==> config.mk <==
export PLATFORM = asap7
export DESIGN_NAME = csr_wide_bridge
export DESIGN_NICKNAME = d
export VERILOG_FILES = /design/src/rtl/csr_wide_bridge.sv
export SDC_FILE = /design/constraint.sdc
export NUM_CORES = 1
export LEC_CHECK = 0
export ABC_CLOCK_PERIOD_IN_PS = 250
export BUFFER_PORTS_ARGS = -buffer_cell BUFx2_ASAP7_75t_R
export CORE_MARGIN = 0.5
export CORE_UTILIZATION = 40
export CORNER = TC
export DETAILED_ROUTE_END_ITERATION = 8
export MAX_ROUTING_LAYER = M5
export PLACE_DENSITY_LB_ADDON = 0.1
export SLEW_MARGIN = 20
export SYNTH_ARGS = -nofsm -noshare
export SYNTH_HDL_FRONTEND = slang
export SYNTH_SLANG_ARGS = --single-unit
==> constraint.sdc <==
# times in ps, capacitances in fF
create_clock -name clk -period 250 [get_ports clk]
set_input_delay 12.5 -clock clk [delete_from_list [all_inputs] [get_ports clk]]
set_output_delay 12.5 -clock clk [all_outputs]
set_load 1 [all_outputs]
==> src/rtl/csr_wide_bridge.sv <==
// csr_wide_bridge: 32-bit CPU register bus to 128-bit wide CSR initiator.
// Optional macro CSR_BRIDGE_AUTOCOMMIT_EN: a staging word 3 write in IDLE also commits.
module csr_wide_bridge #(
  parameter int unsigned RD_LAT      = 2,
  parameter logic [3:0]  PERIPH_ADDR = 4'd0
) (
  input  logic         clk,
  input  logic         rst_n,
  input  logic [3:0]   bus_addr,
  input  logic         bus_we,
  input  logic         bus_re,
  input  logic [31:0]  bus_wdata,
  output logic [31:0]  bus_rdata,
  output logic         bus_ack,
  output logic         csr2_we,
  output logic [127:0] csr2_wdata,
  output logic [3:0]   csr2_addr,
  input  logic [127:0] csr2_rdata,
  output logic         busy
);

  typedef enum logic [1:0] {IDLE, PULSE, WAIT, CAPTURE} state_t;

  localparam logic [3:0] WAIT_INIT = 4'(RD_LAT - 1);

  state_t             state_q;
  logic [3:0]         waitCnt_q;
  logic [3:0][31:0]   stage_q;
  logic [3:0][31:0]   snap_q;
  logic [7:0]         commitCnt_q;
  logic               err_q;
  logic               busy_q;
  logic               csr2We_q;
  logic [127:0]       csr2Wdata_q;
  logic [3:0]         csr2Addr_q;
  logic               busAck_q;
  logic [31:0]        busRdata_q;

  logic [31:0]        readData_d;
  logic [31:0]        statusWord;
  logic [127:0]       commitData;
  logic               stageWr;
  logic               ctrlWr;
  logic               clrReq;
  logic               autoReq;
  logic               startReq;

`ifdef CSR_BRIDGE_AUTOCOMMIT_EN
  localparam logic AUTO_BIT = 1'b1;
  assign autoReq = bus_we && (bus_addr == 4'd3);
`else
  localparam logic AUTO_BIT = 1'b0;
  assign autoReq = 1'b0;
`endif

  assign stageWr  = bus_we && (bus_addr[3:2] == 2'b00);
  assign ctrlWr   = bus_we && (bus_addr == 4'd4);
  assign clrReq   = ctrlWr && bus_wdata[1];
  assign startReq = (ctrlWr && bus_wdata[0]) || autoReq;

  // An auto-commit must carry the word 3 value being written this very cycle.
  assign commitData = autoReq ? {bus_wdata, stage_q[2:0]} : stage_q;

  assign statusWord = {16'd0, commitCnt_q, 5'd0, AUTO_BIT, err_q, busy_q};

  always_comb begin
    readData_d = '0;
    case (bus_addr)
      4'd0, 4'd1, 4'd2, 4'd3:   readData_d = stage_q[bus_addr[1:0]];
      4'd5:                     readData_d = statusWord;
      4'd8, 4'd9, 4'd10, 4'd11: readData_d = snap_q[bus_addr[1:0]];
      default:                  readData_d = '0;
    endcase
  end

  always_ff @(posedge clk) begin
    if (!rst_n) begin
      state_q     <= IDLE;
      waitCnt_q   <= '0;
      stage_q     <= '0;
      snap_q      <= '0;
      commitCnt_q <= '0;
      err_q       <= 1'b0;
      busy_q      <= 1'b0;
      csr2We_q    <= 1'b0;
      csr2Wdata_q <= '0;
      csr2Addr_q  <= '0;
      busAck_q    <= 1'b0;
      busRdata_q  <= '0;
    end else begin
      busAck_q   <= bus_we | bus_re;
      busRdata_q <= (bus_re && !bus_we) ? readData_d : '0;
      csr2We_q   <= 1'b0;

      if (stageWr) stage_q[bus_addr[1:0]] <= bus_wdata;

      // A commit request arriving while a transfer is in flight is dropped and flagged.
      if (clrReq) err_q <= 1'b0;
      if (startReq && busy_q) err_q <= 1'b1;

      case (state_q)
        IDLE: begin
          if (startReq) begin
            csr2Wdata_q <= commitData;
            csr2Addr_q  <= PERIPH_ADDR;
            csr2We_q    <= 1'b1;
            busy_q      <= 1'b1;
            state_q     <= PULSE;
          end
        end
        PULSE: begin
          waitCnt_q <= WAIT_INIT;
          state_q   <= (RD_LAT == 1) ? CAPTURE : WAIT;
        end
        WAIT: begin
          waitCnt_q <= waitCnt_q - 4'd1;
          if (waitCnt_q <= 4'd1) state_q <= CAPTURE;
        end
        CAPTURE: begin
          snap_q      <= csr2_rdata;
          commitCnt_q <= commitCnt_q + 8'd1;
          busy_q      <= 1'b0;
          state_q     <= IDLE;
        end
        default: state_q <= IDLE;
      endcase
    end
  end

  assign bus_rdata  = busRdata_q;
  assign bus_ack    = busAck_q;
  assign csr2_we    = csr2We_q;
  assign csr2_wdata = csr2Wdata_q;
  assign csr2_addr  = csr2Addr_q;
  assign busy       = busy_q;

endmodule

==> flow_summary.ini, run 1 <==
[outcome]
status = complete, but fails checks
violations = negative setup slack

[finish]
fin_area_um2 = 368.7
area_delta_synth_final_pct = 33.51
fin_util_pct = 53.76
fin_nets = 3194
fillers = 3403
antenna_cells = 0
layoutNonFillerInstCount = 3287
drive_above_1_share_pct = 55.95

[detailed_routing]
drt-m2-wl_mm = 3.061
num_vias = 22410
wl_per_cell_um = 2.197
route.detailed.drc = 0
wl_m4_um = 501
drt-total-wl_mm = 7.220
dr.pass1.iters = 4
first_iter_violations = 565
m3RoutedLength_mm = 3.472
viasPerCell = 6.818
drtAntennaViolNets = 0

[sta]
max-slew-margin-rel_pct = 50.82
period_share_pct = 104.2
fin_skew_ps = 10.45
worst_pin_slew_ps = 157.4
fin_ws_ps = -10.43
grt_setup_unrepaired = true
min_period_ps = 260.4
final.setup.tns_ps = -670.1
fmax_mhz = 3840
hold_viol = 0
drv_slew = 0
finalSetupViolCount = 120

[floorplan]
core_area_um2 = 685.9
die_h_um = 27.28
initial_core_util_pct = 40.27
fp.dieW_um = 27.28
dieArea_um2 = 744.0
num_rows = 97
ios = 335

[worst_setup_path]
arrival_ps = 346
r2r_start = state_q[1]
critPathRequiredTime_ps = 336
startpoint = state_q[1]
cp-start-kind = flip-flop
crit_path_end_kind = flip-flop
critPathKind = flip-flop to flip-flop
worst-path-max-fanout = 8

[power_and_ir_drop]
pwr-share-clk_pct = 40.6
power.total_mw = 4.347
comb_power_share_pct = 10.7
intPower_mw = 3.378
p_sw_share_pct = 22.29
p_leak_nw = 385.8
p_sw_mw = 0.9689
peakVddDrop_mv = 5.566
powerDensity_nw_per_um2 = 11790
power_frac_seq_pct = 48.7

[grt]
grt_pass1_vias = 19788
gr-usage-all-layers_pct = 14.09
grt_start_max_net_pins = 173
overflow = 0
grt_pass1_wl_mm = 10.38

[synth]
synth.distinct_cells = 28
syn_avg_cell_area_um2 = 0.1322
yosys_warnings = 1
yosysSeqAreaShare_pct = 45.82
syn_inst = 2089
synth_area_leaders = DFFHQNx1 46%, OA211x2 20%, NAND2x1 16%
synth_seq_cells = 434
synth_top_area_share_pct = 45.82
yosys.area.top_type = DFFHQNx1
synth_area_um2 = 276.2

[placement]
dpl.cell_count = 2559
numPortBuffers = 330
dp_hpwl_mm = 4.521
dpl_cell_area_um2 = 301.9
gp_congestion = 0.6143

[clocking]
htreeDepth = 1
cts_buffer_depth = 3
cts-buffers-inserted = 25
cts_tree = done
clock-sinks = 434
cts-root-buf = BUFx8
clk_pin_slew_ps = 18
clock_latency_ps = 98

[worst_hold_path]
min_from = csr2_rdata[99]
hold_class = primary input to flip-flop

[run]
maxCapViolations = 0
==> final timing paths <==
check                                       to  slack [ps]  depth (start not counted)
worst min-delay path                snap_q[99]           2                          5
worst max register to register  csr2_wdata[25]         -10                          6
worst min register to register  commitCnt_q[7]          66                          2
worst max-delay path            csr2_wdata[25]         -10                          6
==> routing by layer <==
layer,GRT usage [%],part of all wire [%]
M2,27.64,42
M3,21.30,48
M4,1.870,6.9
M5,2.059,2.5
M6,-,0
M7,-,0
==> sequential cells by signal, summed over array words and instances (netlist names) <==
register and cells:
busy 1, commitCnt_q 8, waitCnt_q 4, snap_q 128, csr2_we 1, bus_ack 1, err_q 1, state_q 2
stage_q 128, csr2_wdata 128, bus_rdata 32
==> repair_timing <==
item,in CTS,in global routing
setup buffers,1,4
setup endpoints to repair,22,174
endpoints found under the hold margin,272,94
hold buffers,523,143
pin swaps,1,6
cloned,2,9
gates resized for setup,6,62
==> placed cells by master, fill, tap and decap left out, types with 3 or more instances in the layout <==
cell,synthesis,layout
BUFx12f,10,14
AO33x2,10,10
NAND2x2,0,22
OR3x1,48,48
BUFx4f,1,6
OAI21x1,23,23
DFFHQNx1,434,434
INVx1,267,264
NAND2x1,514,492
BUFx3,20,37
BUFx2,157,994
BUFx24,0,7
BUFx6f,0,37
OA211x2,483,483
BUFx16f,0,24
BUFx8,0,3
TIELOx1,1,4
BUFx10,0,13
AO21x1,12,12
INVx2,0,3
XNOR2x2,4,4
NOR2x1,5,5
AND2x2,9,9
AO221x1,10,10
OR2x2,21,20
AND3x1,35,35
OA21x2,9,9
OR5x1,5,5
AND4x1,3,3
==> synth_stat cells (all sizes together) <==
library cell / number
AND3: 35
OR3: 48
XOR2: 1
AO33: 10
AO221: 10
NOR2: 5
AOI211: 2
AND5: 2
OA21: 9
AND4: 3
OAI21: 23
INV: 267
TIELO: 1
BUF: 188
DFFHQN: 434
AND2: 9
OA211: 483
AO21: 12
OR4: 1
NAND2: 514
XNOR2: 4
OR2: 21
OR5: 5
AOI21: 2
==> per-stage QoR <==
stage                     hold slack (ps)  setup slack [ps]
after floorplan                     23.18            -4.302
after detailed placement            44.62            0.5740
after CTS                          -24.28            -1.255
after global routing              0.07006            -16.49
final                               2.427            -10.43
after global placement              45.26             5.111
==> power groups by stage <==
stage               clock (mW)  combinational, mW  sequential, mW
floorplan                    0              0.201            2.18
global placement             0              0.297            2.19
detailed placement           0              0.297            2.19
CTS                       1.78              0.419            2.12
global route              1.83              0.490            2.11
finish                    1.76              0.467            2.12
==> cell families after synthesis <==
kind of cell	synth area share, %
and+or+nand+nor	20.52
DFF	45.82
buffers and inverters	9.998
xor gates and xnor gates	0.2903
other	0.01584
AOI/OAI and AO/OA	23.35
==> layout make-up <==
cell class	instances	area, um2	share of cell area [%]
clock inverter	3	0.2479	0.06722
tie	4	0.1750	0.04745
sequential	434	126.6	34.32
inverter	267	11.72	3.179
clock buffer	42	11.96	3.242
tap	243	7.086	1.922
timing repair buffer	1095	87.66	23.77
multi-input combinational	1199	123.3	33.45
==> critical path, cell delays in order, from the launching register on <==
cell and delay, ps:
DFFHQNx1 57, AND3x1 30, AND5x2 52, BUFx6f 32
BUFx6f 26, NAND2x1 10, OA211x2 35
No activity file was read; power rests on OpenSTA's default activity.
==> run 2, diff against run 1 <==
- ABC_CLOCK_PERIOD_IN_PS: 250 -> 288
- clock period: 250 -> 288 ps (I/O delays scaled with it)
==> run 2 against run 1 <==
Effect of this change: the run still ends with negative setup slack unresolved; critical path depth unchanged; setup slack better by 2.6 ps; highest routed layer unchanged; count of clock-buffer cells in the layout up 1; via count down 2.3%; clock power down 21%; clock skew up 0.090 ps; sequential power down 13%; wire length down 2.5%; power down 17%; worst hold slack better by 2.1 ps; combinational power down 19%; largest power group unchanged.
==> flow_summary.ini, run 2 (synthesis gave the netlist of run 1 again) <==
[placement]
pre_cts_ws_ps = 30.66
gp_congestion = 0.6175
dp_hpwl_mm = 4.421
dpl_cell_area_um2 = 298.3
dpl.cell_count = 2523
numPortBuffers = 330

[sta]
drv_slew = 0
fin_ws_ps = -7.828
hold_viol = 0
fin_skew_ps = 10.54
grt_setup_unrepaired = true
min_period_ps = 295.8
whs_ps = 4.548
max-slew-margin-rel_pct = 24.90
period_share_pct = 102.7
fmax_mhz = 3380
worst_pin_slew_ps = 240.3
final.setup.tns_ps = -58.84
finalSetupViolCount = 11

[detailed_routing]
route.detailed.drc = 0
dr.pass1.iters = 4
num_vias = 21902
drt-m2-wl_mm = 2.983
first_iter_violations = 608
drt-total-wl_mm = 7.039
viasPerCell = 6.739
wl_per_cell_um = 2.166
drtAntennaViolNets = 0
wl_m4_um = 469
m3RoutedLength_mm = 3.397

[floorplan]
dieArea_um2 = 744.0
die_h_um = 27.28
num_rows = 97
initial_core_util_pct = 40.27
ios = 335
fp.dieW_um = 27.28
core_area_um2 = 685.9

[power_and_ir_drop]
p_sw_mw = 0.8281
comb_power_share_pct = 10.5
peakVddDrop_mv = 6.788
power_frac_seq_pct = 51.0
powerDensity_nw_per_um2 = 9984
pwr-share-clk_pct = 38.5
intPower_mw = 2.773
power.total_mw = 3.601
p_leak_nw = 371.1
p_sw_share_pct = 23.00

[finish]
area_delta_synth_final_pct = 30.60
fin_area_um2 = 360.7
antenna_cells = 0
fin_nets = 3156
seq_area_um2 = 126.6
fin_util_pct = 52.59
multi_input_comb_area_um2 = 123.5
final_cell_mix = 1,006 x BUFx2, 489 x NAND2x1, 483 x OA211x2
layoutNonFillerInstCount = 3250
drive_above_1_share_pct = 55.47
final_common_cell = BUFx2
fillers = 3577

[worst_setup_path]
crit_path_end_kind = flip-flop
slowest_delay_ps = 58
worstPathCellList = BUFx6f > OR2x6 > BUFx24 > NAND2x1 > OA211x2 > BUFx2
worst-path-max-fanout = 61
cp-start-kind = flip-flop
critPathKind = flip-flop to flip-flop
critPathRequiredTime_ps = 371
arrival_ps = 379
cp_slowest_cell = DFFHQNx1

[outcome]
status = complete, but fails checks
violations = negative setup slack

[clocking]
cts_tree = done
cts-root-buf = BUFx8
clk_pin_slew_ps = 18
cts_buffer_depth = 3
cts-buffers-inserted = 25
htreeDepth = 1
clock-sinks = 434
clock_latency_ps = 99

[worst_hold_path]
hold_class = primary input to flip-flop

[run]
maxCapViolations = 0

[grt]
grt_pass1_vias = 19453
grt_pass1_wl_mm = 10.18
gr-usage-all-layers_pct = 13.83
overflow = 0
grt_start_max_net_pins = 134
## run 2: cell types whose count changed in the layout (fill, tap and decap cells not counted), sizes merged
cell,change
BUF,-37
## run 2: worst paths after layout
check	startpoint	endpoint	depth (start not counted)	slack (ps)
setup reg to reg	state_q[0]	snap_q[50]	6	-8
setup / recovery	state_q[0]	snap_q[50]	6	-8
hold reg to reg	commitCnt_q[7]	commitCnt_q[7]	2	70
hold / removal	bus_addr[3]	bus_rdata[5]	4	5
## run 2: cell type report
class / instances / share of cell area, %
Multi-Input combinational cell: 1199 / 34.25
Timing Repair Buffer: 1057 / 22.45
Inverter: 267 / 3.246
Tie cell: 4 / 0.04851
Sequential cell: 434 / 35.09
Clock inverter: 3 / 0.08893
Tap cell: 243 / 1.965
Clock buffer: 43 / 2.870
## run 2: per-layer routing
metal | part of all wire (%) | up-vias | GRT usage, %
M3 | 48 | 1017 | 21.05
M4 | 6.7 | 215 | 1.760
M6 | 0 | 0 | -
M1 | - | 8820 | -
M5 | 2.7 | 0 | 2.114
M7 | 0 | - | -
M2 | 42 | 11850 | 26.91
## run 2: power by group through the flow
stage,combinational [mW],sequential [mW],clock (mW)
after CTS,0.339,1.84,1.40
after global routing,0.396,1.83,1.45
after floorplan,0.174,1.90,0
after detailed placement,0.254,1.90,0
final,0.377,1.84,1.39
after global placement,0.253,1.90,0
## run 2: repair_timing
| action | CTS | global route |
|---|---|---|
| endpoints found under the setup margin | 0 | 58 |
| setup buffers | 0 | 9 |
| resized for setup | 0 | 30 |
| hold buffers | 515 | 156 |
| endpoints found under the hold margin | 280 | 165 |
## run 2: worst max-delay path: cells and delay by family (launching register included)
kind / cells / cell delay [ps]
buf+inv: 3 / 75
simple gates: 2 / 64
flops: 1 / 58
compound gates: 1 / 32
==> run 3, diff against run 2 <==
- PLACE_DENSITY: default -> 0.63
- PLACE_DENSITY_LB_ADDON: 0.1 -> default
==> run 3 against run 2 <==
Effect of this change: the run now ends clean; highest routed layer unchanged; largest cell class unchanged; sequential share of layout area is 0.46 points higher; sequential power hardly changed; global-route usage is 0.14 points higher; worst hold slack worse by 0.43 ps.
==> flow_summary.ini, run 3 (synthesis gave the netlist of run 1 again) <==
[finish]
drive_above_1_share_pct = 54.35
area_delta_synth_final_pct = 28.91
antenna_cells = 0
layoutNonFillerInstCount = 3231
fillers = 3247
fin_nets = 3142
fin_area_um2 = 356.0
final_cell_mix = 992 x BUFx2, 514 x NAND2x1, 483 x OA211x2
final_common_cell = BUFx2

[clocking]
clock-sinks = 434
cts-root-buf = BUFx8
htreeDepth = 1
cts_tree = done
ctsResizeCount = 0
cts_buffer_depth = 3
clk_pin_slew_ps = 17
cts-buffers-inserted = 24
clock_latency_ps = 97

[sta]
max-slew-margin-rel_pct = 50.33
hold_viol = 0
worst_pin_slew_ps = 159.0
min_period_ps = 284.1
fin_skew_ps = 9.782
final.setup.tns_ps = 0
drv_slew = 0
finalSetupViolCount = 0
fmax_mhz = 3519
period_share_pct = 98.66

[placement]
dpl_cell_area_um2 = 298.6
dpl.cell_count = 2533
numPortBuffers = 330
gp_congestion = 0.6161
dp_hpwl_mm = 4.491

[detailed_routing]
wl_per_cell_um = 2.220
viasPerCell = 6.919
dr.pass1.iters = 5
num_vias = 22354
drtAntennaViolNets = 0
route.detailed.drc = 0
drt-total-wl_mm = 7.173
first_iter_violations = 585

[floorplan]
die_h_um = 27.28
ios = 335
core_area_um2 = 685.9
initial_core_util_pct = 40.27
fp.dieW_um = 27.28
num_rows = 97
dieArea_um2 = 744.0

[worst_setup_path]
worst-path-max-fanout = 26
arrival_ps = 365
crit_top_cell = BUFx6f
crit_path_end_kind = flip-flop
critPathKind = flip-flop to flip-flop
worstPathCellList = BUFx3 > OR2x2 > BUFx6f > BUFx6f > NAND2x1 > OA211x2 > BUFx2
crit_buf_inv = 4
slowest_delay_ps = 54
critPathRequiredTime_ps = 369
cp_top_family = buffers and inverters
cp_slowest_cell = DFFHQNx1
cp-start-kind = flip-flop

[power_and_ir_drop]
peakVddDrop_mv = 5.367
comb_power_share_pct = 10.7
pwr-share-clk_pct = 36.7
p_sw_mw = 0.8124
p_sw_share_pct = 23.23
powerDensity_nw_per_um2 = 9823
power_frac_seq_pct = 52.5
p_leak_nw = 362.1
intPower_mw = 2.685

[grt]
grt_pass1_vias = 19806
grt_start_max_net_pins = 133
overflow = 0
gr-usage-all-layers_pct = 13.97
grt_pass1_wl_mm = 10.31

[run]
maxCapViolations = 0

[outcome]
status = finished clean

[worst_hold_path]
hold_class = primary input to flip-flop
==> run 3: changes by cell type in the layout (fill, tap and decap cells not counted), moves of 2 or more <==
cell     previous run  this run
BUFx10             12         5
BUFx2            1006       992
BUFx3              24        34
BUFx4f              4         2
BUFx6f             24        19
INVx3               1         3
NAND2x1           489       514
NAND2x2            25         0
==> run 3: layout make-up <==
cell class	count	area (um2)	area share [%]
Clock buffer	36	9.098	2.555
Clock inverter	4	0.3208	0.09009
Inverter	267	11.71	3.288
Multi-Input combinational cell	1199	122.0	34.26
Sequential cell	434	126.6	35.55
Tap cell	243	7.086	1.990
Tie cell	4	0.1750	0.04914
Timing Repair Buffer	1044	79.11	22.22
==> run 3: worst paths after layout <==
check,startpoint,end,slack (ps),cells past startpoint
max,state_q[1],snap_q[4],4,7
min,csr2_rdata[46],snap_q[46],4,5
max reg2reg,state_q[1],snap_q[4],4,7
min reg2reg,commitCnt_q[3],commitCnt_q[4],68,2
==> run 3: tightest hold or removal path, stage by stage <==
cell and delay (ps):
BUFx2 15, BUFx2 18, BUFx2 18, OA211x2 29, BUFx2 18
==> run 3: layer usage <==
| layer | GRT usage [%] | wire length, um | vias to the layer above |
|---|---|---|---|
| M3 | 21.25 | 3450 | 1311 |
| M1 | - | - | 8787 |
| M5 | 1.951 | 183 | 0 |
| M2 | 26.95 | 2910 | 12033 |
| M6 | - | 0 | 0 |
| M4 | 2.256 | 629 | 223 |
| M7 | - | 0 | - |
==> run 3: per-stage QoR <==
| stage | power (mW) | hold slack [ps] | worst slack, ps | utilization [%] |
|---|---|---|---|---|
| finish | 3.497 | 4.123 | 3.852 | 51.91 |
| global route | 3.571 | -0.4551 | -0.6569 | 51.91 |
| CTS | 3.471 | -43.65 | 20.94 | 50.42 |
| detailed placement | 2.153 | 49.85 | 31.76 | 43.54 |
| global placement | 2.152 | 49.89 | 34.73 | 43.54 |
| floorplan | 2.071 | 25.08 | 23.78 | - |
==> run 3: power groups by stage <==
stage / clock network, mW / registers [mW] / logic (mW)
finish: 1.28 / 1.84 / 0.376
global route: 1.34 / 1.83 / 0.393
CTS: 1.29 / 1.84 / 0.338
detailed placement: 0 / 1.90 / 0.254
global placement: 0 / 1.90 / 0.252
floorplan: 0 / 1.90 / 0.174
==> run 3: repair_timing <==
action | 4_1_cts | 5_1_grt
setup buffers | 0 | 0
endpoints found under the hold margin | 268 | 152
hold buffers | 518 | 140
